Note: the PDK is modified. The flow below ran on ASAP7 with modified .lib files, in which the cells' delays, pin capacitances and power were randomly rescaled. The results are therefore not those of the original ASAP7. The other PDK files (.lef, .gds, wire RC) are unchanged.

`config.mk`:
```
export PLATFORM = asap7
export DESIGN_NAME = clk_period_meter
export DESIGN_NICKNAME = d
export VERILOG_FILES = /design/src/rtl/clk_period_meter.sv
export SDC_FILE = /design/constraint.sdc
export NUM_CORES = 1
export LEC_CHECK = 0
export CAP_MARGIN = 20
export CORE_MARGIN = 1.5
export CORE_UTILIZATION = 35
export CORNER = TC
export CTS_BUF_LIST = BUFx16f_ASAP7_75t_R
export DETAILED_ROUTE_END_ITERATION = 8
export DONT_BUFFER_PORTS = 1
export PLACE_DENSITY = 0.58
export RECOVER_POWER = 25
export SYNTH_ARGS = -nofsm -noshare
export SYNTH_HDL_FRONTEND = slang
export SYNTH_SLANG_ARGS = --single-unit
export TC_NLDM_LIB_FILES = /design/modified/asap7sc7p5t_AO_RVT_TT_nldm_211120.lib /design/modified/asap7sc7p5t_INVBUF_RVT_TT_nldm_220122.lib /design/modified/asap7sc7p5t_OA_RVT_TT_nldm_211120.lib /design/modified/asap7sc7p5t_SIMPLE_RVT_TT_nldm_211120.lib /design/modified/asap7sc7p5t_SEQ_RVT_TT_nldm_220123.lib
```
`constraint.sdc`:
```
# times in ps, capacitances in fF
create_clock -name clk_in -period 1490 [get_ports clk_in]
set_input_delay 149 -clock clk_in [delete_from_list [all_inputs] [get_ports clk_in]]
set_output_delay 149 -clock clk_in [all_outputs]
set_load 1 [all_outputs]
```
`src/rtl/clk_period_meter.sv`:
```
// clk_period_meter: measures period (rise-to-rise) and high time (rise-to-fall)
// of a slow asynchronous square wave, in clk_in cycles.
// Ports:
//   clk_in    - sole clock, rising edge
//   rst_n     - asynchronous active-low reset
//   sig_in    - asynchronous signal under measurement
//   period    - last measured rise-to-rise distance
//   high_time - last measured rise-to-fall distance
//   valid     - one-cycle pulse when period/high_time update
//   timeout   - sticky: no rise within TIMEOUT cycles; cleared on next valid
`timescale 1ns/100ps
module clk_period_meter #(
  parameter int unsigned SYNC_STAGES = 2,
  parameter logic [31:0] TIMEOUT     = 32'd100_000_000
) (
  input  logic        clk_in,
  input  logic        rst_n,
  input  logic        sig_in,
  output logic [31:0] period,
  output logic [31:0] high_time,
  output logic        valid,
  output logic        timeout
);

  localparam int unsigned CNT_W = 32;

  typedef enum logic {
    IDLE  = 1'b0,
    ARMED = 1'b1
  } state_e;

  state_e                 state_q, state_d;
  logic [SYNC_STAGES-1:0] sync_q, sync_d;
  logic                   s_d_q, s_d_d;
  logic [CNT_W-1:0]       cnt_q, cnt_d;
  logic [CNT_W-1:0]       hi_cap_q, hi_cap_d;
  logic                   hi_seen_q, hi_seen_d;
  logic [CNT_W-1:0]       period_q, period_d;
  logic [CNT_W-1:0]       high_time_q, high_time_d;
  logic                   valid_q, valid_d;
  logic                   timeout_q, timeout_d;

  logic s_c, rise_c, fall_c;

  // Synchroniser shift and edge detection on the synchronised level
  always_comb begin
    sync_d = {sync_q[SYNC_STAGES-2:0], sig_in};
    s_c    = sync_q[SYNC_STAGES-1];
    s_d_d  = s_c;
    rise_c = s_c & ~s_d_q;
    fall_c = ~s_c & s_d_q;
  end

  // Next-state and measurement logic
  always_comb begin
    state_d     = state_q;
    cnt_d       = cnt_q;
    hi_cap_d    = hi_cap_q;
    hi_seen_d   = hi_seen_q;
    period_d    = period_q;
    high_time_d = high_time_q;
    valid_d     = 1'b0;
    timeout_d   = timeout_q;

    case (state_q)
      IDLE: begin
        if (rise_c) begin
          cnt_d     = CNT_W'(1);
          hi_seen_d = 1'b0;
          state_d   = ARMED;
        end
      end
      ARMED: begin
        if (rise_c) begin
          // A rise on the TIMEOUT cycle still completes the measurement
          period_d    = cnt_q;
          high_time_d = hi_cap_q;
          valid_d     = 1'b1;
          timeout_d   = 1'b0;
          cnt_d       = CNT_W'(1);
          hi_seen_d   = 1'b0;
        end else begin
          if (fall_c && !hi_seen_q) begin
            hi_cap_d  = cnt_q;
            hi_seen_d = 1'b1;
          end
          if (cnt_q == TIMEOUT) begin
            // Hold cnt so it never wraps when TIMEOUT is the maximum value
            timeout_d = 1'b1;
            state_d   = IDLE;
          end else begin
            cnt_d = CNT_W'(cnt_q + CNT_W'(1));
          end
        end
      end
      default: state_d = IDLE;
    endcase
  end

  // State registers
  always_ff @(posedge clk_in or negedge rst_n) begin
    if (!rst_n) begin
      state_q     <= IDLE;
      sync_q      <= '0;
      s_d_q       <= 1'b0;
      cnt_q       <= '0;
      hi_cap_q    <= '0;
      hi_seen_q   <= 1'b0;
      period_q    <= '0;
      high_time_q <= '0;
      valid_q     <= 1'b0;
      timeout_q   <= 1'b0;
    end else begin
      state_q     <= state_d;
      sync_q      <= sync_d;
      s_d_q       <= s_d_d;
      cnt_q       <= cnt_d;
      hi_cap_q    <= hi_cap_d;
      hi_seen_q   <= hi_seen_d;
      period_q    <= period_d;
      high_time_q <= high_time_d;
      valid_q     <= valid_d;
      timeout_q   <= timeout_d;
    end
  end

  assign period    = period_q;
  assign high_time = high_time_q;
  assign valid     = valid_q;
  assign timeout   = timeout_q;

endmodule

```
`asap7_excerpts/config.mk`:
```
# Excerpt of asap7/config.mk
# The design's config.mk overrides what is set with ?=.
export DONT_USE_CELLS          = *x1p*_ASAP7* *xp*_ASAP7*
export DONT_USE_CELLS          += SDF* ICG*
export IO_PLACER_H             ?= M4
export IO_PLACER_V             ?= M5
export MIN_ROUTING_LAYER       ?= M2
export MIN_CLK_ROUTING_LAYER   ?= M4
export MAX_ROUTING_LAYER       ?= M7
```
`asap7_excerpts/tech.lef`:
```
# Excerpt of asap7/lef/asap7_tech_1x_201209.lef
LAYER M1
  TYPE ROUTING ;
  DIRECTION VERTICAL ;
  PITCH 0.036 ;
  WIDTH 0.018 ;
END M1
LAYER M2
  TYPE ROUTING ;
  DIRECTION HORIZONTAL ;
  WIDTH 0.018 ;
  PITCH 0.045 0.036 ;
END M2
LAYER M3
  TYPE ROUTING ;
  DIRECTION VERTICAL ;
  PITCH 0.036 ;
  WIDTH 0.018 ;
END M3
LAYER M4
  TYPE ROUTING ;
  DIRECTION HORIZONTAL ;
  PITCH 0.048 ;
  WIDTH 0.024 ;
END M4
LAYER M5
  TYPE ROUTING ;
  DIRECTION VERTICAL ;
  PITCH 0.048 ;
  WIDTH 0.024 ;
END M5
LAYER M6
  TYPE ROUTING ;
  DIRECTION HORIZONTAL ;
  PITCH 0.064 ;
  WIDTH 0.032 ;
END M6
LAYER M7
  TYPE ROUTING ;
  DIRECTION VERTICAL ;
  PITCH 0.064 ;
  WIDTH 0.032 ;
  TYPE ROUTING ;
  DIRECTION VERTICAL ;
END M7
# Excerpt of asap7/lef/asap7sc7p5t_28_R_1x_220121a.lef
SITE asap7sc7p5t
  CLASS CORE ;
  SIZE 0.054 BY 0.270 ;
END asap7sc7p5t
```
`asap7_excerpts/setRC.tcl`:
```
# Excerpt of asap7/setRC.tcl
# kohm/um and fF/um, for estimates until the routed wires are extracted.
set_layer_rc -layer M2 -resistance 4.62311E-02 -capacitance 1.84542E-01
set_layer_rc -layer M3 -resistance 3.63251E-02 -capacitance 1.53955E-01
set_layer_rc -layer M4 -resistance 2.03083E-02 -capacitance 1.89434E-01
set_layer_rc -layer M5 -resistance 1.93005E-02 -capacitance 1.71593E-01
set_layer_rc -layer M6 -resistance 1.18619E-02 -capacitance 1.76146E-01
set_layer_rc -layer M7 -resistance 1.25311E-02 -capacitance 1.47030E-01
set_wire_rc -signal -resistance 3.23151E-02 -capacitance 1.73323E-01
set_wire_rc -clock -resistance 5.13971E-02 -capacitance 1.44549E-01
```
`asap7_excerpts/modified/cells.lib`:
```
/* modified .lib (not the original values) */
/* Excerpt of the modified library that the flow read. It holds, for a selection of cell families,
   the type with the most instances after synthesis of the first run. Some cells of the worst setup
   path after layout of the first run are included. Some of that path's arcs have their delay table,
   with only the index points near the path's slews and loads. The other tables are samples, cut to
   their first index points. All files have the units and conditions of the first. Everything else
   is left out. */
/* /design/modified/asap7sc7p5t_AO_RVT_TT_nldm_211120.lib (modified) */
library (asap7sc7p5t_AO_RVT_TT_nldm_211120) {
  delay_model : table_lookup;
  capacitive_load_unit (1,ff);
  leakage_power_unit : "1pW";
  time_unit : "1ps";
  voltage_unit : "1V";
  nom_voltage : 0.7;
  lu_table_template (delay_template_7x7_x1) {
    variable_1 : input_net_transition;
    variable_2 : total_output_net_capacitance;
  }
  cell (AOI21x1_ASAP7_75t_R) {
    area : 0.11664;
    leakage_power () {
      value : 128.229;
    }
    pin (Y) {
      direction : output;
      function : "(!A1 * !B) + (!A2 * !B)";
      timing () {
        related_pin : "A1";
        timing_sense : negative_unate;
        timing_type : combinational;
        cell_rise (delay_template_7x7_x1) {
          index_1 ("5, 10");
          index_2 ("0.36, 0.72");
          values ( \
            "9.45759, 11.2263", \
            "10.9012, 12.6531" \
          );
        }
      }
    }
    pin (A1) {
      direction : input;
      capacitance : 1.22377;
    }
    pin (A2) {
      direction : input;
      capacitance : 1.05962;
    }
    pin (B) {
      direction : input;
      capacitance : 1.24781;
    }
  }
}
/* /design/modified/asap7sc7p5t_INVBUF_RVT_TT_nldm_220122.lib (modified) */
library (asap7sc7p5t_INVBUF_RVT_TT_nldm_211120) {
  lu_table_template (delay_template_7x7_x1) {
    variable_1 : input_net_transition;
    variable_2 : total_output_net_capacitance;
  }
  cell (BUFx2_ASAP7_75t_R) {
    area : 0.0729;
    leakage_power () {
      value : 95.4982;
    }
    pin (Y) {
      direction : output;
      function : "A";
    }
    pin (A) {
      direction : input;
      capacitance : 0.475508;
    }
  }
  cell (BUFx6f_ASAP7_75t_R) {
    area : 0.1458;
    pin (Y) {
      direction : output;
      function : "A";
      timing () {
        related_pin : "A";
        timing_sense : positive_unate;
        timing_type : combinational;
        cell_rise (delay_template_7x7_x1) {
          index_1 ("20, 40");
          index_2 ("46.08, 92.16");
          values ( \
            "91.0529, 147.432", \
            "100.528, 157.021" \
          );
        }
      }
    }
    pin (A) {
      direction : input;
      capacitance : 1.07055;
    }
  }
  cell (INVx1_ASAP7_75t_R) {
    area : 0.04374;
    leakage_power () {
      value : 54.2283;
    }
    pin (Y) {
      direction : output;
      function : "!A";
    }
    pin (A) {
      direction : input;
      capacitance : 0.551736;
    }
  }
  cell (INVx2_ASAP7_75t_R) {
    area : 0.05832;
    pin (Y) {
      direction : output;
      function : "!A";
      timing () {
        related_pin : "A";
        timing_sense : negative_unate;
        timing_type : combinational;
        cell_rise (delay_template_7x7_x1) {
          index_1 ("80, 160");
          index_2 ("11.52, 23.04, 46.08, 92.16");
          values ( \
            "100.735, 144.884, 229.759, 399.956", \
            "138.533, 197.674, 287.501, 455.872" \
          );
        }
      }
    }
    pin (A) {
      direction : input;
      capacitance : 1.0616;
    }
  }
}
/* /design/modified/asap7sc7p5t_OA_RVT_TT_nldm_211120.lib (modified) */
library (asap7sc7p5t_OA_RVT_TT_nldm_211120) {
  lu_table_template (delay_template_7x7_x1) {
    variable_1 : input_net_transition;
    variable_2 : total_output_net_capacitance;
  }
  power_lut_template (power_template_7x7_x1) {
    variable_1 : input_transition_time;
    variable_2 : total_output_net_capacitance;
  }
  cell (OA21x2_ASAP7_75t_R) {
    area : 0.10206;
    leakage_power () {
      value : 213.386;
    }
    pin (Y) {
      direction : output;
      function : "(A1 * B) + (A2 * B)";
      timing () {
        related_pin : "A2";
        timing_sense : positive_unate;
        timing_type : combinational;
        cell_rise (delay_template_7x7_x1) {
          index_1 ("80, 160, 320");
          index_2 ("1.44, 2.88");
          values ( \
            "52.9059, 58.2453", \
            "66.2676, 71.9041", \
            "83.4762, 89.7647" \
          );
        }
      }
      internal_power () {
        related_pin : "B";
        when : "(!A1 * A2)";
        rise_power (power_template_7x7_x1) {
          index_1 ("5, 10");
          index_2 ("1.44, 2.88, 5.76");
          values ( \
            "0.18193, 0.190722, 0.199641", \
            "0.178051, 0.186578, 0.195726" \
          );
        }
      }
    }
    pin (A1) {
      direction : input;
      capacitance : 0.582418;
    }
    pin (A2) {
      direction : input;
      capacitance : 0.614136;
    }
    pin (B) {
      direction : input;
      capacitance : 0.601287;
    }
  }
}
/* /design/modified/asap7sc7p5t_SIMPLE_RVT_TT_nldm_211120.lib (modified) */
library (asap7sc7p5t_SIMPLE_RVT_TT_nldm_211120) {
  lu_table_template (delay_template_7x7_x1) {
    variable_1 : input_net_transition;
    variable_2 : total_output_net_capacitance;
  }
  power_lut_template (power_template_7x7_x1) {
    variable_1 : input_transition_time;
    variable_2 : total_output_net_capacitance;
  }
  cell (AND2x2_ASAP7_75t_R) {
    area : 0.08748;
    leakage_power () {
      value : 230.67;
    }
    pin (Y) {
      direction : output;
      function : "(A * B)";
    }
    pin (A) {
      direction : input;
      capacitance : 0.43016;
    }
    pin (B) {
      direction : input;
      capacitance : 0.468427;
    }
  }
  cell (AND3x1_ASAP7_75t_R) {
    area : 0.08748;
    pin (Y) {
      direction : output;
      function : "(A * B * C)";
      timing () {
        related_pin : "B";
        timing_sense : positive_unate;
        timing_type : combinational;
        cell_rise (delay_template_7x7_x1) {
          index_1 ("160, 320");
          index_2 ("1.44, 2.88, 5.76");
          values ( \
            "54.8909, 62.6127, 76.4551", \
            "68.0847, 76.1657, 90.3382" \
          );
        }
      }
    }
    pin (A) {
      direction : input;
      capacitance : 0.524882;
    }
    pin (B) {
      direction : input;
      capacitance : 0.492183;
    }
    pin (C) {
      direction : input;
      capacitance : 0.491538;
    }
  }
  cell (NAND2x1_ASAP7_75t_R) {
    area : 0.08748;
    leakage_power () {
      value : 98.5343;
    }
    pin (Y) {
      direction : output;
      function : "(!A) + (!B)";
      timing () {
        related_pin : "A";
        timing_sense : negative_unate;
        timing_type : combinational;
        cell_rise (delay_template_7x7_x1) {
          index_1 ("5, 10, 20");
          index_2 ("0.72, 1.44");
          values ( \
            "12.5563, 16.143", \
            "14.6319, 18.3363", \
            "19.0583, 22.6929" \
          );
        }
      }
      internal_power () {
        related_pin : "B";
        rise_power (power_template_7x7_x1) {
          index_1 ("5, 10, 20");
          index_2 ("0.72, 1.44");
          values ( \
            "0.323805, 0.336685", \
            "0.311066, 0.321158", \
            "0.298464, 0.306143" \
          );
        }
      }
    }
    pin (A) {
      direction : input;
      capacitance : 1.109;
    }
    pin (B) {
      direction : input;
      capacitance : 1.10917;
    }
  }
  cell (NOR2x1_ASAP7_75t_R) {
    area : 0.08748;
    leakage_power () {
      value : 126.377;
    }
    pin (Y) {
      direction : output;
      function : "(!A * !B)";
      timing () {
        related_pin : "A";
        timing_sense : negative_unate;
        timing_type : combinational;
        cell_rise (delay_template_7x7_x1) {
          index_1 ("5, 10, 20");
          index_2 ("0.72, 1.44, 2.88");
          values ( \
            "15.5735, 20.2814, 29.5559", \
            "18.0966, 22.8416, 32.1643", \
            "22.1024, 27.3824, 36.7552" \
          );
        }
      }
    }
    pin (A) {
      direction : input;
      capacitance : 1.00136;
    }
    pin (B) {
      direction : input;
      capacitance : 1.01718;
    }
  }
  cell (OR4x1_ASAP7_75t_R) {
    area : 0.10206;
    leakage_power () {
      value : 118.14;
    }
    pin (Y) {
      direction : output;
      function : "(A) + (B) + (C) + (D)";
      timing () {
        related_pin : "A";
        timing_sense : positive_unate;
        timing_type : combinational;
        cell_rise (delay_template_7x7_x1) {
          index_1 ("5, 10, 20");
          index_2 ("0.72, 1.44, 2.88");
          values ( \
            "17.8154, 21.8621, 29.5485", \
            "20.0526, 24.0802, 31.7737", \
            "23.9003, 27.9303, 35.6338" \
          );
        }
      }
    }
    pin (A) {
      direction : input;
      capacitance : 0.596175;
    }
    pin (B) {
      direction : input;
      capacitance : 0.551855;
    }
    pin (C) {
      direction : input;
      capacitance : 0.547777;
    }
    pin (D) {
      direction : input;
      capacitance : 0.567232;
    }
  }
  cell (TIEHIx1_ASAP7_75t_R) {
    area : 0.04374;
    leakage_power () {
      value : 1.03466;
    }
    pin (H) {
      direction : output;
      function : "1";
    }
  }
  cell (XNOR2x2_ASAP7_75t_R) {
    area : 0.16038;
    leakage_power () {
      value : 184.499;
    }
    pin (Y) {
      direction : output;
      function : "(A * B) + (!A * !B)";
      timing () {
        related_pin : "A";
        timing_sense : positive_unate;
        timing_type : combinational;
        when : "B";
        cell_rise (delay_template_7x7_x1) {
          index_1 ("5, 10");
          index_2 ("1.44, 2.88");
          values ( \
            "32.6224, 38.1279", \
            "34.3424, 39.8472" \
          );
        }
      }
    }
    pin (A) {
      direction : input;
      capacitance : 0.84621;
    }
    pin (B) {
      direction : input;
      capacitance : 0.818103;
    }
  }
}
/* /design/modified/asap7sc7p5t_SEQ_RVT_TT_nldm_220123.lib (modified) */
library (asap7sc7p5t_SEQ_RVT_TT_nldm_220123) {
  lu_table_template (delay_template_7x7) {
    variable_1 : input_net_transition;
    variable_2 : total_output_net_capacitance;
  }
  power_lut_template (passive_power_template_7x1) {
    variable_1 : input_transition_time;
  }
  cell (DFFASRHQNx1_ASAP7_75t_R) {
    area : 0.37908;
    leakage_power () {
      value : 279.898;
    }
    pin (QN) {
      direction : output;
      function : "IQN";
      timing () {
        related_pin : "CLK";
        timing_sense : non_unate;
        timing_type : rising_edge;
        cell_fall (delay_template_7x7) {
          index_1 ("10, 20, 40");
          index_2 ("5.76, 11.52");
          values ( \
            "140.86, 177.83", \
            "146.611, 183.584", \
            "156.31, 193.309" \
          );
        }
      }
    }
    pin (CLK) {
      direction : input;
      capacitance : 0.449012;
      internal_power () {
        when : "(!D * !RESETN * !SETN * !QN)";
        rise_power (passive_power_template_7x1) {
          index_1 ("5, 10, 20");
          values ( \
            "0.259004, 0.256185, 0.251451" \
          );
        }
      }
    }
    pin (D) {
      direction : input;
      capacitance : 0.544829;
    }
    pin (RESETN) {
      direction : input;
      capacitance : 0.717596;
    }
    pin (SETN) {
      direction : input;
      capacitance : 1.04707;
    }
    ff (IQN,IQNN) {
      clear : "!SETN";
      clocked_on : "CLK";
      next_state : "!D";
      preset : "!RESETN";
    }
  }
}
```
(results with the modified .lib)
-- Yosys cells after proc, flatten, opt, wreduce, memory -nomap -nowiden
Index checks and enable logic that the tools add are counted.
- register bits: 135
- bits in writable memories: 0
- bits in latches: 0
- input bits: 3
- memory bits (read-only): 0
- memories kept: 0
- shift-type cells: 0
- multiplexer cells: 15
- magnitude comparators: 0
- reductions and logical operators: 8
- eq/ne operators: 4
- $add $sub $neg: 1
- divide/modulo/power cells: 0
- multiply operators: 0
- bitwise gates (word level): 6
- operator list (operator ; number):
    two-way mux 32 bit ; 3
    one-hot mux 32 bit (2 select lines) ; 1
    adder 32 x 1 -> 32 bit (second input constant) ; 1
    == test 32 x 27 -> 1 bit (second input constant) ; 1
    two-way mux 1 bit ; 9
    AND reduction 2 bit ; 4
    inverter 1 bit ; 4
    one-hot mux 1 bit (2 select lines) ; 2
    inequality test 3 x 1 -> 1 bit (second input constant) ; 1
    inequality test 3 bit (second input constant) ; 1
    AND reduction 3 bit ; 1
    AND 1 bit ; 2
    inequality test 2 bit (second input constant) ; 1
    nonzero test 2 bit ; 1
    logical AND 1 bit ; 1
    zero test 1 bit ; 1

-- Longest topological paths before layout
Gate-level depths: netlist of the first run.
- word-level depth: 6
- gate-level depth with buffers: 8
- depth with buffers taken out: 5

-- Least setup slack after synthesis of the first run
No wires, ideal clock.
- kind: flip-flop to flip-flop
- from: reg cnt_q[0]
- to: reg cnt_q[23]
- period minus slack after synthesis: 550.8 ps
- arrival time: 517.9 ps
- path slack: 939.2 ps
- cell stages (with the launch flop): 9
- cell sequence: DFFASRHQNx1 BUFx2 OR5x1 BUFx2 OR3x1 BUFx2 OR4x1 XOR2x2 AND2x2
- word-level cells in the longest chain between the ends: 4
- elaborated cells between the ends (all ways): 7
- classes of those cells: add/sub (1); eq/ne (2); mux (3); reduce/logical (1)
- RTL lines (item ; line ; text):
    start, declared ; 35 ; logic [CNT_W-1:0] cnt_q, cnt_d;
    start signal, assigned ; 117 ; cnt_q <= cnt_d;
    adder 32 x 1 -> 32 bit ; 92 ; cnt_d = CNT_W'(cnt_q + CNT_W'(1));
    two-way mux 32 bit ; 87 ; if (cnt_q == TIMEOUT) begin
    two-way mux 32 bit ; 74 ; if (rise_c) begin
    one-hot mux 32 bit (2 select lines) ; 65 ; case (state_q)
Parallel ways exist; a longest one is shown, timed or not. The select of a mux whose other input is x is not followed.
A chain may end at the register's enable or synchronous reset.

-- Worst setup path in the final report of the first run
- from: reg state_q
- to: reg period_q[6] (netlist: period[6])
- word-level cells in the longest chain between the ends: 1
- RTL lines (item ; line ; text):
    start, declared ; 32 ; state_e state_q, state_d;
    start signal, assigned ; 114 ; state_q <= state_d;
    AND reduction 2 bit (no source line) ; - ;
    end signal, assigned ; 120 ; period_q <= period_d;
    end, declared ; 38 ; logic [CNT_W-1:0] period_q, period_d;
Every way passes these cells.

-- Use of the excerpt's cells after synthesis of the first run
- instances and area (cell type ; number ; area (um2)):
    DFFASRHQNx1 ; 135 ; 51.176
    INVx1 ; 95 ; 4.155
    NAND2x1 ; 91 ; 7.961
    OA21x2 ; 84 ; 8.573
    BUFx2 ; 43 ; 3.135
    AND2x2 ; 26 ; 2.274
    AOI21x1 ; 20 ; 2.333
    NOR2x1 ; 15 ; 1.312
    OR4x1 ; 14 ; 1.429
    AND3x1 ; 13 ; 1.137
    XNOR2x2 ; 4 ; 0.642
    BUFx6f ; 1 ; 0.146
    TIEHIx1 ; 1 ; 0.044
    types not in the excerpt (17) ; 88 ; 10.498
    all cells ; 630 ; 94.814

-- Slew, load and delay along the final worst setup path of the first run
Loads are pin plus wire capacitance. Wire resistance can move a delay away from a plain table lookup.
- kind: flip-flop to flip-flop
- clock arrival at the launching flip-flop: 109.4 ps
- arc by arc (cell type ; timing arc ; edges ; wire delay to the input (ps) ; input transition (ps) ; fanout ; output load (fF) ; arc delay (ps) ; output arrival (ps)):
    DFFASRHQNx1 ; CLK to QN ; rise to fall ; 0.0 ; 21.9 ; 12 ; 9.97 ; 173.9 ; 283.2
    INVx2 ; A to Y ; fall to rise ; 1.1 ; 150.3 ; 23 ; 24.06 ; 191.5 ; 475.8
    AND3x1 ; B to Y ; rise to rise ; 9.8 ; 256.7 ; 2 ; 2.29 ; 67.5 ; 553.1
    BUFx6f ; A to Y ; rise to rise ; 0.2 ; 34.3 ; 64 ; 63.33 ; 88.1 ; 641.3
    OA21x2 ; A2 to Y ; rise to rise ; 58.6 ; 265.2 ; 1 ; 0.77 ; 74.8 ; 774.7
- arrival time: 774.8 ps
- data required time: 1566.0 ps
- path slack: 791.3 ps

(results with the modified .lib)
==> results of run 1 <==
-- logic make-up after synthesis --
family | after synthesis | synth area share
buffers and inverters | 144 | 0.0832
AND/OR/NAND/NOR | 209 | 0.207
flip-flops | 135 | 0.540
other | 1 | 0.000461
XOR/XNOR | 8 | 0.0135
AO/OA/AOI/OAI | 133 | 0.156
-- registers in the layout, summed over array words and instances (netlist names) --
| name | cells |
|---|---|
| high_time | 32 |
| period | 32 |
| state_q | 1 |
| hi_cap_q | 32 |
| cnt_q | 32 |
| s_d_q | 1 |
| hi_seen_q | 1 |
| valid | 1 |
| timeout | 1 |
| sync_q | 2 |
-- worst max-delay path, delay by kind of cell (launching register included) --
family | cells | cell delay, ps
buf+inv | 2 | 280
flops | 1 | 174
compound gates | 1 | 75
simple gates | 1 | 67
-- layout make-up --
cell class / instances / area [um^2] / share of cell area
inverter: 95 / 4.17 / 0.0383
clock buffer: 22 / 7.06 / 0.0648
multi-input combinational: 350 / 35.7 / 0.328
clock inverter: 10 / 0.700 / 0.00642
tie: 135 / 5.90 / 0.0542
sequential: 135 / 51.2 / 0.470
tap: 120 / 3.50 / 0.0321
timing repair buffer: 7 / 0.744 / 0.00682
-- metrics by stage --
step	std cells	cell area, um^2	util	power (mW)
final	874	109	0.410	0.375
after global routing	874	109	0.410	0.386
after CTS	872	109	0.410	0.377
after detailed placement	839	101	0.380	0.182
after global placement	839	101	0.380	0.181
after floorplan	764	101	-	0.175
-- layer usage --
metal  vias up  GRT usage  wire length [um]
M1        2111          -                 -
M2        3380      0.137               759
M3         236      0.123               962
M4          56     0.0217               133
M5           0     0.0131                35
M6           0          0                 0
M7           -          0                 0
-- power groups by stage --
stage | logic (mW) | registers [mW] | clock network (mW)
final | 0.0572 | 0.123 | 0.194
after global routing | 0.0615 | 0.125 | 0.199
after CTS | 0.0583 | 0.124 | 0.196
after detailed placement | 0.0558 | 0.126 | 0
after global placement | 0.0556 | 0.126 | 0
after floorplan | 0.0517 | 0.123 | 0
-- final timing paths --
check,to,cells past startpoint,slack (ps),from
worst max-delay path,period[6],4,791,state_q
worst min-delay path,sync_q[0],0,8,sig_in
worst max register to register,period[6],4,791,state_q
worst min register to register,sync_q[1],1,87,sync_q[0]
max in group asynchronous,hi_cap_q[20],2,1144,rst_n
min in group asynchronous,high_time[5],1,42,rst_n
-- cell usage in the layout, fill, tap and decap left out, drive strengths merged, types with 5 or more instances in the layout --
| cell | count |
|---|---|
| AOI21 | 20 |
| AND3 | 13 |
| AND5 | 5 |
| OR4 | 14 |
| AO21 | 8 |
| DFFASRHQN | 135 |
| TIEHI | 135 |
| OR2 | 8 |
| OR3 | 12 |
| AND4 | 10 |
| OA22 | 5 |
| OR5 | 6 |
| INV | 105 |
| OA211 | 7 |
| BUF | 29 |
| NOR2 | 15 |
| NAND2 | 91 |
| OA21 | 84 |
| AND2 | 26 |
| NAND3 | 6 |
==> results_dict.tcl, run 1 <==
set metrics [dict create \
    track_usage 0.0603 \
    cts_hold_buf 1 \
    yosys.area.top_type "DFFASRHQNx1" \
    cp_cell_sequence "INVx2 -> AND3x1 -> BUFx6f -> OA21x2" \
    synth_common_cells "135 x DFFASRHQNx1, 95 x INVx1, 91 x NAND2x1" \
    clockRootBuffer "BUFx16f" \
    dr.pass1.iters 4 \
    drc 0 \
    setup_slack_ps 791 \
    syn_inst 630 \
    cts_setup_buffers 0 \
    yosysTopAreaCellShare 0.540 \
    p_per_area_nw_per_um2 3440 \
    async_flop_share 1.00 \
    core-area_um2 266 \
    end_kind "flop" \
    slowest_stage "INVx2" \
    ys_seq_area_frac 0.540 \
    die_area_um2 379 \
    numPortBuffers 0 \
    skew_ps 8.40 \
    place_ws_ps 811 \
    dp_hpwl_um 1280 \
    min_path_type "primary input to flop" \
    synth.area.top_cells "DFFASRHQNx1 54%, OA21x2 9.0%, NAND2x1 8.4%, INVx1 4.4%, BUFx2 3.3%" \
    worstSetupPathType "flop to flop" \
    overflow 0 \
    setup_viol 0 \
    finalCritPeriodShare 0.469 \
    grt_pass1_wl_um 2910 \
    synthFlopType "DFFASRHQNx1" \
    slew_headroom -0.457 \
    gp_congestion 0.548 \
    vias 5783 \
    syn_to_final_growth_pct 14.9 \
    diodes 0 \
    clk_latency_ps 111 \
    ant_nets 0 \
    power_frac_clock 0.518 \
    min_period_ps 699 \
    critPathArrivalTime_ps 775 \
    p_leak_nw 75.8 \
    netlist_area_um2 94.8 \
    clk_pin_slew_ps 22 \
    drive_gt1_frac 0.241 \
    wl_um 1890 \
    ioPinCount 69 \
    wl_per_cell_um 2.16 \
    drt-vias-per-instance 6.62 \
    drv_slew 120 \
    tightest_slew_ps 466 \
    htreeDepth 4 \
    p_int_uw 285 \
    cp_data_required_time_ps 1566 \
    crit_path_max_fanout 64 \
    numCtsBuffers 17 \
    drt_iter0_drc 158 \
    final.fill_count 1303 \
    max_stage_delay_ps 192 \
    grt_pass1_vias 5094 \
    p_sw_frac 0.240 \
    ys_seq_elements 135 \
    finalHoldViolCount 0 \
    die_width_um 19.5 \
    synth_cell_types 30 \
    fin_hold_ws_ps 7.80 \
    cts_tree "built" \
    cts.sink_count 135 \
    ys.warnings.count 1 \
    postSynthAreaPerCell_um2 0.150 \
    fmax_ghz 1.43 \
    num-nets-final 744 \
    status "finished with violations" \
    combPwrFrac 0.153 \
    grt_start_max_net_pins 136 \
    p_switching_uw 90.1 \
    clockBufferDepth 2 \
    yosysMostFrequentCell "DFFASRHQNx1" \
    violations "max-slew violations" \
    cp-start-kind "flop" \
    die_h_um 19.5 \
    setup_tns_ps 0 \
    p_seq_frac 0.329 \
    initial_utilization 0.357 \
    max-vdd-ir-drop_uv 1600 \
    maxCapViolations 0 \
    fp-row-count 60 \
    rsz0062_at_grt "no" \
]
(Power assumes the default switching activity.)
==> inputs of run 2 (changes only) <==
--- a/config.mk
+++ b/config.mk
@@ -12,7 +12,7 @@
 export CTS_BUF_LIST = BUFx16f_ASAP7_75t_R
 export DETAILED_ROUTE_END_ITERATION = 8
 export DONT_BUFFER_PORTS = 1
-export PLACE_DENSITY = 0.58
+export PLACE_DENSITY = 0.6
 export RECOVER_POWER = 25
 export SYNTH_ARGS = -nofsm -noshare
 export SYNTH_HDL_FRONTEND = slang
==> constraint.sdc (replaced) <==
# times in ps, capacitances in fF
create_clock -name clk_in -period 610 [get_ports clk_in]
set_input_delay 61 -clock clk_in [delete_from_list [all_inputs] [get_ports clk_in]]
set_output_delay 61 -clock clk_in [all_outputs]
set_load 1 [all_outputs]
(results with the modified .lib)
==> run 2 against run 1 <==
  * The run still ends with max-slew violations unresolved
  * Critical path type unchanged
  * Design area is 2.7% higher
  * Via count increased by 3.1%
  * Non-clock buffer count grew 33
  * Total power is 140% higher
  * Count of clock-buffer cells in the layout down 2
  * Clock power is 130% higher
  * Worst hold slack better by 8.8 ps
  * Worst setup slack lost 780 ps
  * Largest cell class unchanged
  * Maximum frequency increased by 17%
  * Sequential share of layout area decreased by 1.3 points
==> results_dict.tcl, run 2 (synthesis results as in run 1) <==
set metrics [dict create \
    holdPathStages 3 \
    critPathArrivalTime_ps 692 \
    cts_setup_buffers 0 \
    drv_slew 52 \
    cp-start-kind "flop" \
    crit_top_cell "OR5x1" \
    htreeDepth 4 \
    cts_tree "built" \
    slew_headroom -0.315 \
    grt_pass1_wl_um 2930 \
    drive_gt1_frac 0.272 \
    maxCapViolations 0 \
    mostFrequentLayoutCells "135 x DFFASRHQNx1, 135 x TIEHIx1, 95 x INVx1, 91 x NAND2x1, 84 x OA21x2" \
    utilization 0.421 \
    initial_utilization 0.357 \
    final.fill_count 1294 \
    wl_um 1920 \
    syn_to_final_growth_pct 18.1 \
    num-nets-final 777 \
    grt_pass1_vias 5178 \
    end_kind "flop" \
    min-delay-start "sig_in" \
    cp_cell_sequence "OR5x1 -> OR5x1 -> OR4x1 -> BUFx4f -> AND4x1 -> OA211x2" \
    slowest_stage "OR4x1" \
    ant_nets 0 \
    tightest_slew_ps 421 \
    r2r_end "cnt_q[29]" \
    max-vdd-ir-drop_uv 3610 \
    regToRegSetupSlack_ps 13 \
    cts.sink_count 135 \
    final_cells 907 \
    finalHoldViolCount 0 \
    p_leak_nw 80.3 \
    rsz0062_at_grt "no" \
    violations "max-slew violations" \
    dp_cells 867 \
    clockBufferDepth 2 \
    place_ws_ps 35.7 \
    wl_per_cell_um 2.12 \
    numPortBuffers 0 \
    die_h_um 19.5 \
    setup_tns_ps 0 \
    vias 5965 \
    reg2reg_depth 6 \
    clk_latency_ps 118 \
    finalCritPeriodShare 0.979 \
    setup_slack_ps 12.6 \
    track_usage 0.0611 \
    die_width_um 19.5 \
    die_area_um2 379 \
    fmax_ghz 1.67 \
    p_per_area_nw_per_um2 7990 \
    status "finished with violations" \
    numCtsBuffers 17 \
    cp_data_required_time_ps 705 \
    drt_iter0_drc 132 \
    drc 0 \
    grt_start_max_net_pins 136 \
    diodes 0 \
    clockRootBuffer "BUFx16f" \
    r2r-start "cnt_q[18]" \
    min_path_type "primary input to flop" \
    dr.pass1.iters 4 \
    dp_hpwl_um 1350 \
    holdPathEnd "sync_q[0]" \
    clk_pin_slew_ps 22 \
    skew_ps 16.1 \
    crit_path_max_fanout 12 \
    overflow 0 \
    gp_congestion 0.577 \
    drt-vias-per-instance 6.58 \
    core-area_um2 266 \
    min_period_ps 597 \
    setup_viol 0 \
    fp-row-count 60 \
    worstSetupPathType "flop to flop" \
    max_stage_delay_ps 113 \
    ioPinCount 69 \
    p_total_uw 895 \
]
==> run 2: worst max-delay path by stage <==
| stage | cells past startpoint | to | slack [ps] | startpoint |
|---|---|---|---|---|
| 2_1_floorplan | 8 | cnt_q[23] | 59 | cnt_q[0] |
| 3_3_place_gp | 6 | cnt_q[0] | 38 | cnt_q[16] |
| 3_5_place_dp | 6 | cnt_q[0] | 36 | cnt_q[18] |
| 4_1_cts | 6 | cnt_q[29] | 22 | cnt_q[18] |
| 5_1_grt | 6 | cnt_q[29] | 4 | cnt_q[18] |
| 6_report | 6 | cnt_q[29] | 13 | cnt_q[18] |
==> run 2: metal layers <==
metal | global-route usage | routed length, um | up-vias
M1 | - | - | 2177
M2 | 0.139 | 743 | 3385
M3 | 0.125 | 989 | 337
M4 | 0.0185 | 142 | 66
M5 | 0.0151 | 44 | 0
M6 | 0 | 0 | 0
M7 | 0 | 0 | -
==> run 2: critical path, delay by kind of cell (launching register included) <==
kind	cells	cell delay, ps
AND/OR/NAND/NOR	4	315
flip-flops	1	107
buffers and inverters	1	99
AO/OA/AOI/OAI	1	47
==> run 2: repair_timing <==
item | CTS | global route
hold buffers | 5 | 1
hold endpoints to repair | 136 | 31
endpoints found under the setup margin | 0 | 1
==> run 2: layout make-up <==
type | count | area, um^2 | area share
clock inverters | 12 | 1.06 | 0.00951
repair buffers | 40 | 4.01 | 0.0358
tie cells | 135 | 5.90 | 0.0527
well taps | 120 | 3.50 | 0.0313
inverters | 95 | 4.17 | 0.0372
clock buffers | 20 | 6.42 | 0.0573
flip-flops and latches | 135 | 51.2 | 0.457
multi-input cells | 350 | 35.7 | 0.319
==> run 2: per-stage QoR <==
stage	hold WS, ps	area (um^2)
6_report	16.6	112
4_1_cts	17.8	111
3_5_place_dp	28.4	103
2_1_floorplan	24.8	101
3_3_place_gp	28.7	103
5_1_grt	13.7	112
==> run 2: power breakdown <==
group	switching (mW)	internal (mW)
clock	0.123	0.328
sequential	0.0308	0.269
combinational	0.0690	0.0741
==> inputs of run 3 (changes only) <==
--- a/config.mk
+++ b/config.mk
@@ -7,12 +7,12 @@
 export LEC_CHECK = 0
 export CAP_MARGIN = 20
 export CORE_MARGIN = 1.5
-export CORE_UTILIZATION = 35
+export CORE_UTILIZATION = 55
 export CORNER = TC
 export CTS_BUF_LIST = BUFx16f_ASAP7_75t_R
 export DETAILED_ROUTE_END_ITERATION = 8
 export DONT_BUFFER_PORTS = 1
-export PLACE_DENSITY = 0.6
+export PLACE_DENSITY = 0.83
 export RECOVER_POWER = 25
 export SYNTH_ARGS = -nofsm -noshare
 export SYNTH_HDL_FRONTEND = slang
(results with the modified .lib)
==> run 3 against run 2 <==
  * The flow still finishes with violations (max-slew violations)
  * Global-route usage rose by 2.5 points
  * Flip-flop and latch count did not move
  * Combinational power hardly changed
  * Critical path depth is the same
  * Register-to-register slack better by 14 ps
  * Total power down 3.5%
  * First-iteration DRC count increased by 43%
  * Design area decreased by 1.8%
  * Via count up 1.6%
  * Largest power group unchanged
  * Highest routed layer unchanged
==> results_dict.tcl, run 3 (synthesis results as in run 1) <==
set metrics [dict create \
    r2r_end "cnt_q[29]" \
    cts.sink_count 135 \
    p_leak_nw 78.5 \
    crit_path_max_fanout 12 \
    ioPinCount 69 \
    mostFrequentLayoutCells "135 x DFFASRHQNx1, 135 x TIEHIx1, 95 x INVx1, 91 x NAND2x1, 84 x OA21x2" \
    cts_hold_buf 5 \
    r2r-start "cnt_q[18]" \
    slew_headroom -0.456 \
    numPortBuffers 0 \
    clk_pin_slew_ps 22 \
    regToRegSetupSlack_ps 27 \
    core-area_um2 169 \
    cts_tree "built" \
    power_frac_clock 0.486 \
    diodes 0 \
    clockRootBuffer "BUFx16f" \
    drt_iter0_drc 189 \
    status "finished with violations" \
    grt_start_max_net_pins 136 \
    grt_pass1_wl_um 2890 \
    p_per_area_nw_per_um2 7850 \
    die_width_um 16.1 \
    combPwrFrac 0.166 \
    max-vdd-ir-drop_uv 3380 \
    die_area_um2 260 \
    dr.pass1.iters 4 \
    fmax_ghz 1.72 \
    cp-endpoint "cnt_q[29]" \
    p_sw_frac 0.258 \
    rsz0062_at_grt "no" \
    setup_viol 0 \
    reg2reg_depth 6 \
    gp_congestion 0.602 \
    vias 6063 \
    min_path_type "primary input to flop" \
    skew_ps 7.84 \
    grt_pass1_vias 5569 \
    numCtsBuffers 17 \
    setup_tns_ps 0 \
    p_switching_uw 223 \
    cp-start-kind "flop" \
    critPathArrivalTime_ps 679 \
    finalHoldViolCount 0 \
    die_h_um 16.1 \
    finalCritPeriodShare 0.956 \
    overflow 0 \
    worstSetupPathType "flop to flop" \
    clockBufferDepth 2 \
    min_period_ps 583 \
    wl_per_cell_um 2.06 \
    track_usage 0.0862 \
    violations "max-slew violations" \
    wl_um 1810 \
    cp_data_required_time_ps 706 \
    drc 0 \
    num-nets-final 772 \
    p_seq_frac 0.348 \
    cts_setup_buffers 0 \
    cp-startpoint "cnt_q[18]" \
    ant_nets 0 \
    clk_latency_ps 111 \
    fp-row-count 48 \
    drive_gt1_frac 0.267 \
    maxCapViolations 0 \
    drv_slew 60 \
    drt-vias-per-instance 6.91 \
    p_total_uw 863 \
    tightest_slew_ps 466 \
    syn_to_final_growth_pct 15.9 \
    initial_utilization 0.560 \
    htreeDepth 4 \
    p_int_uw 640 \
    end_kind "flop" \
    dp_hpwl_um 1280 \
]
-- run 3: cell count changes in the layout (fill, tap and decap cells not counted) --
| cell | change |
|---|---|
| BUFx16f | -2 |
| BUFx6f | -1 |
| BUFx4f | -1 |
| INVx6 | -2 |
| BUFx2 | +1 |
| INVx5 | +4 |
| BUFx3 | -3 |
| BUFx24 | -1 |
-- run 3: stage by stage --
stage | util | setup WS [ps] | hold WS [ps] | std cells | cell area [um^2]
after floorplan | - | 59.2 | 24.8 | 764 | 101
after global placement | 0.604 | 58.3 | 26.0 | 838 | 102
after detailed placement | 0.604 | 46.6 | 25.5 | 838 | 102
after CTS | 0.648 | 33.6 | 14.3 | 875 | 110
after global routing | 0.649 | 17.4 | 17.4 | 878 | 110
final | 0.649 | 27.0 | 19.2 | 878 | 110
-- run 3: area by class of cell --
type / instances / area [um^2]
fillers: 803 / 59.5
flip-flops and latches: 135 / 51.2
multi-input cells: 350 / 35.7
tie cells: 135 / 5.90
clock buffers: 18 / 5.77
inverters: 95 / 4.17
repair buffers: 35 / 3.12
well taps: 96 / 2.80
clock inverters: 14 / 1.24
-- run 3: power by group through the flow --
stage | combinational [mW] | sequential (mW) | clock (mW)
after floorplan | 0.126 | 0.302 | 0
after detailed placement | 0.138 | 0.307 | 0
after CTS | 0.145 | 0.301 | 0.422
after global routing | 0.152 | 0.303 | 0.430
final | 0.143 | 0.301 | 0.419
after global placement | 0.136 | 0.306 | 0
-- run 3: worst max-delay path, stage by stage, from the launching register on --
cell and delay [ps]:
DFFASRHQNx1 108, OR5x1 90, OR5x1 75, OR4x1 107, BUFx3 99, AND4x1 38
OA211x2 49
-- run 3: layer usage --
layer  part of all wire  track usage  up-vias  routed length (um)
M1                    -            -     2167                   -
M2                 0.32        0.175     3403                 584
M3                 0.54        0.187      424                 973
M4                 0.10       0.0311       69                 189
M5                0.034       0.0263        0                  62
M6                    0            0        0                   0
M7                    0            0        -                   0
-- run 3: worst min path at each step --
stage / end / slack (ps) / startpoint / cells past startpoint
6_report: sync_q[0] / 19 / sig_in / 3
5_1_grt: sync_q[0] / 17 / sig_in / 3
2_1_floorplan: cnt_q[0] / 25 / rst_n / 0
3_3_place_gp: high_time[9] / 26 / rst_n / 0
3_5_place_dp: high_time[5] / 25 / rst_n / 0
4_1_cts: sync_q[0] / 14 / sig_in / 3
